`src/rtl/alu_result_fifo.sv`:
```
// Show-ahead FIFO buffering ALU results {sel, ret} for a valid/ready consumer.
// Tracks occupancy, a sticky overflow flag and a wrapping accepted-push counter.
module alu_result_fifo #(
  parameter int DATA_W = 5,
  parameter int TAG_W  = 3,
  parameter int DEPTH  = 4,
  parameter int ACC_W  = 8,
  localparam int PTR_W = $clog2(DEPTH),
  localparam int CNT_W = $clog2(DEPTH) + 1
) (
  input  logic              clk,
  input  logic              rst,
  input  logic              in_valid,
  input  logic [DATA_W-1:0] in_data,
  input  logic [TAG_W-1:0]  in_sel,
  output logic              in_ready,
  output logic              out_valid,
  output logic [DATA_W-1:0] out_data,
  output logic [TAG_W-1:0]  out_sel,
  input  logic              out_ready,
  output logic [CNT_W-1:0]  count,
  output logic              overflow,
  input  logic              clr_ovf,
  output logic [ACC_W-1:0]  accepted
);

  localparam int ENTRY_W = TAG_W + DATA_W;

  logic [ENTRY_W-1:0] mem [DEPTH];

  logic [PTR_W-1:0] wr_ptr_reg;
  logic [PTR_W-1:0] rd_ptr_reg;
  logic [CNT_W-1:0] count_reg;
  logic             overflow_reg;
  logic [ACC_W-1:0] accepted_reg;

  logic full;
  logic empty;
  logic push;
  logic pop;
  logic drop;
  logic [ENTRY_W-1:0] head;

  // Flags come only from the registered count, so out_ready never reaches in_ready.
  assign full  = (count_reg == CNT_W'(DEPTH));
  assign empty = (count_reg == '0);
  assign push  = in_valid & ~full;
  assign pop   = out_ready & ~empty;
  assign drop  = in_valid & full;

  always_ff @(posedge clk) begin
    if (push) begin
      mem[wr_ptr_reg] <= {in_sel, in_data};
    end
  end

  always_ff @(posedge clk or posedge rst) begin
    if (rst) begin
      wr_ptr_reg   <= '0;
      rd_ptr_reg   <= '0;
      count_reg    <= '0;
      overflow_reg <= 1'b0;
      accepted_reg <= '0;
    end else begin
      if (push) begin
        wr_ptr_reg   <= wr_ptr_reg + PTR_W'(1);
        accepted_reg <= accepted_reg + ACC_W'(1);
      end
      if (pop) begin
        rd_ptr_reg <= rd_ptr_reg + PTR_W'(1);
      end
      if (push && !pop) begin
        count_reg <= count_reg + CNT_W'(1);
      end else if (pop && !push) begin
        count_reg <= count_reg - CNT_W'(1);
      end
      // A dropped write in the same cycle as a clear leaves the flag set.
      if (drop) begin
        overflow_reg <= 1'b1;
      end else if (clr_ovf) begin
        overflow_reg <= 1'b0;
      end
    end
  end

  assign head      = mem[rd_ptr_reg];
  assign in_ready  = ~full;
  assign out_valid = ~empty;
  assign out_data  = empty ? '0 : head[DATA_W-1:0];
  assign out_sel   = empty ? '0 : head[ENTRY_W-1:DATA_W];
  assign count     = count_reg;
  assign overflow  = overflow_reg;
  assign accepted  = accepted_reg;

endmodule

```
`config.mk`:
```
export PLATFORM = ihp-sg13g2
export DESIGN_NAME = alu_result_fifo
export DESIGN_NICKNAME = d
export VERILOG_FILES = /design/src/rtl/alu_result_fifo.sv
export SDC_FILE = /design/constraint.sdc
export NUM_CORES = 1
export LEC_CHECK = 0
export ABC_AREA = 1
export BUFFER_PORTS_ARGS = -buffer_cell sg13g2_buf_2
export CAP_MARGIN = 20
export CORE_ASPECT_RATIO = 0.7
export CORE_MARGIN = 20
export CORE_UTILIZATION = 55
export DETAILED_ROUTE_END_ITERATION = 10
export PLACE_DENSITY = 0.79
export SYNTH_ARGS = -nofsm -noshare
export SYNTH_HDL_FRONTEND = slang
export SYNTH_SLANG_ARGS = --single-unit
```
`constraint.sdc`:
```
create_clock -name clk -period 2.2 [get_ports clk]
set_input_delay 0.22 -clock clk [delete_from_list [all_inputs] [get_ports clk]]
set_output_delay 0.22 -clock clk [all_outputs]
set_load 0.05 [all_outputs]
```
==> results.md, run 1 <==
* Clk slew on worst S/H paths at 0.04 ns
* Sequential power share at 53.1%
* Fmax at 0.6887 GHz
* Vias in the first global route at 1813
* CTS root buffer: buf_4
* GRT Overall Usage at 6.285%
* Area grow syn2layout at 15.97%
* GPL Wtd Cong at 0.4759
* Initial DRT Pass Iterations at 4
* Cell internal pwr at 0.002321 W
* Startpoint types: flip-flop
* Max_cap viols at 0
* # IOs at 35
* Core outline area at 7022 µm²
* Vias/cell at 5.275
* DP HPWL at 5530 µm
* H-tree levels at 3
* Rows at 18
* Post-route ant nets at 0
* P_leak at 163.0 nW
* Slew HR at 89.90%
* Initial Util at 58.73%
* Combinational power share at 37.6%
* Fin. max-slew vios at 0
* # setup viols final at 0
* Critical-path maximum fanout at 8
* CP arrival at 1.23 ns
* Final WL at 6902 µm
* Minimum clock period at 1.452 ns
* First-pass GRT wire length at 10920 µm
* # diodes at 0
* Worst Path Required at 1.98 ns
* #FFs+latches synth at 48
* Clock Skew at 0.006832 ns
* DR top layer: Metal4
* Hold Fails Final Rpt at 0
* Initial antenna violation count at 0
* Via Count at 1746
* Setup repair bufs after CTS at 0
* Tapcell Cnt at 0
* Wire length on Metal4 at 38 µm
* Dominant cells by area after synthesis: dfrbpq_1 (57%), o21ai_1 (9.0%), nand2_1 (7.7%)
* Most frequent cell after synthesis: dfrbpq_1
* Max reg flops at 32
* Routed Metal3 length at 3326 µm
* IO buf count at 34
* Synth top area share at 57.02%
* CTS tree: built
* Starting DRT DRC Count at 90
* Dpl ws at 0.9207 ns
* Main synth FF type: dfrbpq_1
* WS Path Type: reg -> out
* Grt total ovfl at 0
* Clk network pwr share at 9.3%
* Crit. Startpoint: rd_ptr_reg[1]$_DFFE_PP0P_
* Final WS setup at 0.7480 ns
* RSZ-0062 raised after global routing: no
* Switching Share at 35.29%
* Avg Synthesized Cell Area at 16.50 µm²
* Clock Latency Late Sink at 0.24 ns
* Fill count at 354
* Hold Startpoint: clr_ovf
* Reg2reg start: count[0]$_DFFE_PP0P_
* Netlist cell types at 21
* Peak supply drop at 6025 µV
* Hold Buf Count CTS at 0
* Commonest cells post-synth: dfrbpq_1 (48), nand2_1 (44), o21ai_1 (41)
* Synth Instances at 250
* Leading area contributor after synthesis: dfrbpq_1
* Core Util, Final at 68.11%
* Cell Area, Synth at 4124 µm²
* Pwr/cell area at 750.1 nW/µm²
* Switching component of the power at 0.001266 W
* Die Span Y at 112.5 µm
* CTS sink count at 48
* Register area share after synthesis at 57.02%
* Worst-Margin Slew at 0.2533 ns
* Share of cells above drive strength 1 at 15.41%
* Worst hold path type: in -> reg
* Hold Slack at 0.1820 ns
* Largest net degree at the start of global routing at 9
* Max-fanout violation count at 0
* CP Capture Type: output port
* Status: complete, no violations
* Final TNS setup at 0 ns
* Die area at 16140 µm²
* Number of buffers created by CTS at 9
* Fin nets at 346
* # DRC at 0
* DR WL/cell at 20.85 µm
* Total power at 0.003588 W
* Fin crit share at 66.00%
* WL Metal2 at 3537 µm
* Post-cts resize count at 0
* Clock Path Buffers at 2
* Ys Warns at 1
* Die boundary width at 143.5 µm
[final cells by class]
cell class              instances  area [µm²]  area share (%)
inverters                      26       141.5           2.959
multi-input cells             165        1495           31.26
tie cells                      32       232.2           4.856
flip-flops and latches         48        2351           49.17
clock buffers                   9       130.6           2.731
repair buffers                 51       431.8           9.029
[final timing paths]
path                       cells after the start                   endpoint  slack (ns)
setup / recovery                               6                 out_sel[1]        0.75
setup reg to reg                               7        mem[2][4]$_DFFE_PP_        0.91
hold reg to reg                                1  wr_ptr_reg[0]$_DFFE_PP0P_        0.28
max in group asynchronous                      3    accepted[3]$_DFFE_PP0P_        1.71
min in group asynchronous                      2    accepted[5]$_DFFE_PP0P_        0.21
hold / removal                                 3       overflow$_DFFE_PP0P_        0.18
[layout by cell type (no fill, tap or decap), types with 6 or more instances in the layout]
cell,synthesis,routed
nand3_1,13,13
o21ai_1,41,41
xnor2_1,10,10
buf_1,1,17
dfrbpq_1,48,48
buf_4,2,9
nor2_1,6,6
nand2b_1,18,18
nand2_1,44,44
inv_1,26,26
buf_2,5,34
a21oi_1,19,19
tiehi,1,32
[critical path, cell delays in order, from the launching register on]
cell and delay, ns:
dfrbpq_1 0.17, inv_1 0.08, buf_1 0.16, buf_1 0.19, nand3_1 0.12, a21oi_1 0.10, buf_2 0.17
[power groups by stage]
stage	registers, W	clock network, W	logic (W)
floorplan	0.00200	0	0.000900
global placement	0.00191	0	0.00134
detailed placement	0.00192	0	0.00135
CTS	0.00191	0.000338	0.00136
global route	0.00194	0.000363	0.00148
finish	0.00191	0.000332	0.00135
[cell families after synthesis]
| kind of cell | share of synthesized area, % |
|---|---|
| AO/OA/AOI/OAI | 13.55 |
| XOR/XNOR | 4.223 |
| buffers and inverters | 6.555 |
| flip-flops | 57.02 |
| other | 0.1760 |
| AND/OR/NAND/NOR | 18.48 |
[per-stage QoR]
stage	cells	cell area (µm²)
3_5_place_dp	322	4652
3_3_place_gp	322	4652
4_1_cts	331	4783
6_report	331	4783
5_1_grt	331	4783
2_1_floorplan	281	4349
[metal layers]
layer | vias to the layer above | track usage [%]
Metal1 | 975 | -
Metal2 | 762 | 14.34
Metal3 | 9 | 11.12
Metal4 | 0 | 0
Metal5 | - | 0
(Power assumes the default switching activity.)
==> run 2: changes to the inputs <==
==> constraint.sdc (replaced) <==
create_clock -name clk -period 1.4 [get_ports clk]
set_input_delay 0.14 -clock clk [delete_from_list [all_inputs] [get_ports clk]]
set_output_delay 0.14 -clock clk [all_outputs]
set_load 0.05 [all_outputs]
==> run 2 against run 1 <==
Effect of this change: critical path depth stayed put; global-route usage is 0.15 points higher; count of clock-buffer cells in the layout stayed put; worst setup slack worse by 0.61 ns; first-iteration DRC count is 18% higher; register-to-register slack worse by 0.69 ns; clock skew is 0.0034 ns lower; wire length is 3.3% higher; worst hold slack worse by 0.092 ns; design area is 0.23% higher; non-clock buffer count is 1 higher; cell count is 0.30% higher.
==> results.md, run 2 (synthesis gave the netlist of run 1 again) <==
* Status: complete, no violations
* Peak supply drop at 21880 µV (+260%)
* Final WL at 7133 µm (+3.3%)
* DR WL/cell at 21.48 µm (+3.0%)
* Rows at 18 (unchanged)
* CTS sink count at 48 (unchanged)
* Hold Buf Count CTS at 0 (unchanged)
* Final instance area at 4794 µm² (+0.23%)
* Worst Path Required at 1.26 ns (-0.72 ns)
* Slew HR at 90.10% (+0.21 points)
* Post-cts resize count at 0 (unchanged)
* Initial antenna violation count at 0 (unchanged)
* Startpoint types: flip-flop
* Area grow syn2layout at 16.23%
* WS Path Type: reg -> out
* WL Metal2 at 3877 µm (+9.6%)
* Max reg flops at 32 (unchanged)
* Final WS setup at 0.1405 ns (-0.6074 ns)
* Most common cell after layout, fill and taps aside: dfrbpq_1
* # setup viols final at 0 (unchanged)
* Tapcell Cnt at 0 (unchanged)
* Placed instance area at 4659 µm² (+0.16%)
* Fmax at 0.7940 GHz
* Dpl ws at 0.2368 ns (-0.6839 ns)
* GRT Overall Usage at 6.431% (+0.15 points)
* Initial DRT Pass Iterations at 4 (unchanged)
* Final TNS setup at 0 ns (unchanged)
* Fin nets at 347 (+0.29%)
* Setup repair bufs after CTS at 0 (unchanged)
* # DRC at 0 (unchanged)
* IO buf count at 34 (unchanged)
* Most frequent cells in the layout: dfrbpq_1 (48), nand2_1 (44), o21ai_1 (41), buf_2 (36), tiehi (32)
* Clk slew on worst S/H paths at 0.04 ns (about the same)
* CP Capture Type: output port
* Die boundary width at 143.5 µm (unchanged)
* Routed Metal3 length at 3118 µm (-6.3%)
* GPL Wtd Cong at 0.4757 (about the same)
* Die Span Y at 112.5 µm (unchanged)
* Number of buffers created by CTS at 9 (unchanged)
* Critical-path maximum fanout at 7 (-1)
* Fin crit share at 89.96%
* First-pass GRT wire length at 11210 µm (+2.6%)
* Clock Latency Late Sink at 0.23 ns (about the same)
* Largest net degree at the start of global routing at 9 (unchanged)
* Fin. max-slew vios at 0 (unchanged)
* Max_cap viols at 0 (unchanged)
* Reg-to-reg slack, setup at 0.22 ns (-0.69 ns)
* Minimum clock period at 1.259 ns
* Hold Slack at 0.08995 ns (-0.09207 ns)
* Clock Path Buffers at 2 (unchanged)
* Core outline area at 7022 µm² (unchanged)
* Worst-Margin Slew at 0.2481 ns (-0.005194 ns)
* Placed insts at 323 (+0.31%)
* Starting DRT DRC Count at 106 (+18%)
* Clock Skew at 0.003443 ns (-0.003389 ns)
* CP arrival at 1.12 ns (-0.11 ns)
* Via Count at 1753 (+0.40%)
* CTS root buffer: buf_4
* Wire length on Metal4 at 138 µm (+260%)
* Post-route ant nets at 0 (unchanged)
* # diodes at 0 (unchanged)
* Hold Fails Final Rpt at 0 (unchanged)
* P_leak at 166.8 nW (+2.3%)
* # IOs at 35 (unchanged)
* Worst hold path type: in -> reg
* H-tree levels at 3 (unchanged)
* Vias in the first global route at 1761 (-2.9%)
* Pwr/cell area at 1179 nW/µm² (+57%)
* CTS tree: built
* RSZ-0062 raised after global routing: no
* Grt total ovfl at 0 (unchanged)
* Max-fanout violation count at 0 (unchanged)
* Non-Filler Instances at 332 (+0.30%)
* Share of cells above drive strength 1 at 15.96% (+0.56 points)
* Die area at 16140 µm² (unchanged)
* Vias/cell at 5.280 (about the same)
* Initial Util at 58.73% (unchanged)
* DP HPWL at 5751 µm (+4.0%)
## run 2: area by class of cell
type / count / area, µm²
Sequential cell: 48 / 2351
Fill cell: 331 / 2228
Timing Repair Buffer: 52 / 442.7
Clock buffer: 9 / 130.6
Inverter: 26 / 141.5
Multi-Input combinational cell: 165 / 1495
Tie cell: 32 / 232.2
## run 2: worst max-delay path, cell delays in order (launching register included)
cell	delay [ns]
dfrbpq_1	0.20
inv_1	0.12
buf_1	0.15
nand2b_1	0.06
nand3_1	0.07
a21oi_1	0.11
buf_2	0.18
## run 2: where the power goes
part,internal (W),switching [W]
sequential,0.00271,0.000269
combinational,0.000708,0.00145
clock,0.000236,0.000276
total,0.00366,0.00200
## run 2: worst paths after layout
path | startpoint | endpoint | cells after the start
min in group asynchronous | rst | accepted[5]$_DFFE_PP0P_ | 2
min | clr_ovf | overflow$_DFFE_PP0P_ | 3
max in group asynchronous | rst | accepted[3]$_DFFE_PP0P_ | 3
max | rd_ptr_reg[0]$_DFFE_PP0P_ | out_data[0] | 6
max reg2reg | count[0]$_DFFE_PP0P_ | mem[3][4]$_DFFE_PP_ | 7
min reg2reg | wr_ptr_reg[0]$_DFFE_PP0P_ | wr_ptr_reg[0]$_DFFE_PP0P_ | 1
## run 2: stage by stage
| step | utilization, % | power (W) |
|---|---|---|
| finish | 68.27 | 0.005654 |
| global route | 68.27 | 0.005973 |
| CTS | 68.22 | 0.005680 |
| detailed placement | 66.36 | 0.005165 |
| global placement | 66.36 | 0.005110 |
| floorplan | - | 0.004563 |
## run 2: per-layer routing
layer	up-vias	track usage [%]	share of wire, %
Metal3	20	10.54	44
Metal1	978	-	-
Metal5	-	0	0
Metal2	755	15.77	54
Metal4	0	0	1.9
==> run 3: changes to the inputs <==
--- a/config.mk
+++ b/config.mk
@@ -12,6 +12,7 @@
 export CORE_MARGIN = 20
 export CORE_UTILIZATION = 55
 export DETAILED_ROUTE_END_ITERATION = 10
+export MAX_ROUTING_LAYER = Metal4
 export PLACE_DENSITY = 0.79
 export SYNTH_ARGS = -nofsm -noshare
 export SYNTH_HDL_FRONTEND = slang
==> run 3 against run 2 <==
Effect of this change: utilization unchanged; first-iteration DRC count is 10% lower; register-to-register slack hardly changed; fmax about the same; power about the same; design area unchanged.
==> results.md, run 3 (synthesis gave the netlist of run 1 again) <==
* Status: complete, no violations
* DR WL/cell at 21.54 µm (+0.24%)
* Area grow syn2layout at 16.23% (unchanged)
* Hold EP: overflow$_DFFE_PP0P_
* Die Span Y at 112.5 µm (unchanged)
* # DRC at 0 (unchanged)
* Clock Path Buffers at 2 (unchanged)
* Final WS setup at 0.1414 ns (+0.0008580 ns)
* Peak supply drop at 21930 µV (+0.23%)
* First-pass GRT wire length at 11230 µm (+0.20%)
* # setup viols final at 0 (unchanged)
* Grt total ovfl at 0 (unchanged)
* Critical-path maximum fanout at 7 (unchanged)
* Vias in the first global route at 1772 (+0.62%)
* Die area at 16140 µm² (unchanged)
* Worst Path Required at 1.26 ns (about the same)
* Vias/cell at 5.319 (+0.74%)
* Post-route ant nets at 0 (unchanged)
* Hold Fails Final Rpt at 0 (unchanged)
* GRT Overall Usage at 8.940% (+2.5 points)
* Rows at 18 (unchanged)
* Tapcell Cnt at 0 (unchanged)
* Fin nets at 347 (unchanged)
* Reg-to-reg slack, setup at 0.22 ns (about the same)
* Non-Filler Instances at 332 (unchanged)
* Largest net degree at the start of global routing at 9 (unchanged)
* H-tree levels at 3 (unchanged)
* Clock Latency Late Sink at 0.23 ns (about the same)
* CTS root buffer: buf_4
* Hold path depth at 3 (unchanged)
* Fin. max-slew vios at 0 (unchanged)
* DP HPWL at 5751 µm (unchanged)
* IO buf count at 34 (unchanged)
* Initial Util at 58.73% (unchanged)
* # diodes at 0 (unchanged)
* Initial DRT Pass Iterations at 4 (unchanged)
* Max-fanout violation count at 0 (unchanged)
* Max_cap viols at 0 (unchanged)
* Fill count at 331 (unchanged)
* WS Path Type: reg -> out
* Wire length on Metal4 at 182 µm (+32%)
* Dpl ws at 0.2368 ns (unchanged)
* Worst reg2reg endpoint: mem[3][1]$_DFFE_PP_
* Most frequent cells in the layout: dfrbpq_1 (48), nand2_1 (44), o21ai_1 (41), buf_2 (36), tiehi (32)
* Slew HR at 90.10% (about the same)
* Fmax at 0.7945 GHz (about the same)
* CTS sink count at 48 (unchanged)
* Number of buffers created by CTS at 9 (unchanged)
* CTS tree: built
* Worst-Margin Slew at 0.2483 ns (+0.0001042 ns)
* Routed Metal3 length at 3167 µm (+1.6%)
* Share of cells above drive strength 1 at 15.96% (unchanged)
* Final WL at 7150 µm (+0.24%)
* GPL Wtd Cong at 0.5873 (+23%)
* Die boundary width at 143.5 µm (unchanged)
* Clock Skew at 0.003729 ns (+0.0002858 ns)
* Core outline area at 7022 µm² (unchanged)
* Minimum clock period at 1.259 ns (-0.0008580 ns)
* Startpoint types: flip-flop
* Via Count at 1766 (+0.74%)
* Placed insts at 323 (unchanged)
* Total power at 0.005659 W (about the same)
* RSZ-0062 raised after global routing: no
* R2R depth at 7 (unchanged)
* CP arrival at 1.12 ns (about the same)
* WL Metal2 at 3800 µm (-2.0%)
* Max reg flops at 32 (unchanged)
* CP Capture Type: output port
* Fin crit share at 89.90% (about the same)
* Hold Startpoint: clr_ovf
* # IOs at 35 (unchanged)
* Worst hold path type: in -> reg
* Starting DRT DRC Count at 95 (-10%)
* Initial antenna violation count at 0 (unchanged)
* P_leak at 166.8 nW (unchanged)
* Final TNS setup at 0 ns (unchanged)
* Clk slew on worst S/H paths at 0.04 ns (about the same)
* Pwr/cell area at 1181 nW/µm² (about the same)
* Most common cell after layout, fill and taps aside: dfrbpq_1
* Reg2reg start: count[0]$_DFFE_PP0P_
-- run 3: per-layer routing --
layer / vias up / part of all wire [%] / global-route usage [%]
Metal3: 36 / 44 / 10.56
Metal4: 0 / 2.5 / 0
Metal1: 978 / - / -
Metal5: - / 0 / -
Metal2: 752 / 53 / 15.77
-- run 3: layout make-up --
cell class / count / area (µm²) / area share (%)
Timing Repair Buffer: 52 / 442.7 / 9.235
Sequential cell: 48 / 2351 / 49.05
Tie cell: 32 / 232.2 / 4.845
Multi-Input combinational cell: 165 / 1495 / 31.19
Inverter: 26 / 141.5 / 2.952
Clock buffer: 9 / 130.6 / 2.725
-- run 3: worst max-delay path, cell delays in order, from the launching register on --
cell,delay (ns)
dfrbpq_1,0.20
inv_1,0.11
buf_1,0.15
nand2b_1,0.06
nand3_1,0.07
a21oi_1,0.11
buf_2,0.18
-- run 3: what timing repair did --
action,in CTS,in global routing
setup buffers,0,0
resized for setup,0,2
setup endpoints to repair,0,4
hold buffers,0,0
-- run 3: metrics by stage --
| stage | hold slack, ns | util [%] | cell area [µm²] |
|---|---|---|---|
| floorplan | 0.2605 | - | 4349 |
| global placement | 0.2685 | 66.36 | 4659 |
| detailed placement | 0.2770 | 66.36 | 4659 |
| CTS | 0.08149 | 68.22 | 4790 |
| global route | 0.08492 | 68.27 | 4794 |
| finish | 0.08526 | 68.27 | 4794 |
-- run 3: worst max-delay path by stage --
stage	end	from	slack (ns)	depth (start not counted)
3_3_place_gp	mem[3][4]$_DFFE_PP_	count[0]$_DFFE_PP0P_	0.27	7
6_report	out_data[0]	rd_ptr_reg[0]$_DFFE_PP0P_	0.14	6
5_1_grt	out_data[3]	rd_ptr_reg[0]$_DFFE_PP0P_	0.01	6
3_5_place_dp	mem[3][1]$_DFFE_PP_	count[0]$_DFFE_PP0P_	0.24	7
4_1_cts	out_data[3]	rd_ptr_reg[0]$_DFFE_PP0P_	0.09	6
2_1_floorplan	count[0]$_DFFE_PP0P_	count[0]$_DFFE_PP0P_	0.07	6
-- run 3: where the power goes --
part           switching (W)  internal, W
clock network       0.000283     0.000236
logic                0.00145     0.000708
registers           0.000268      0.00271
total                0.00200      0.00366
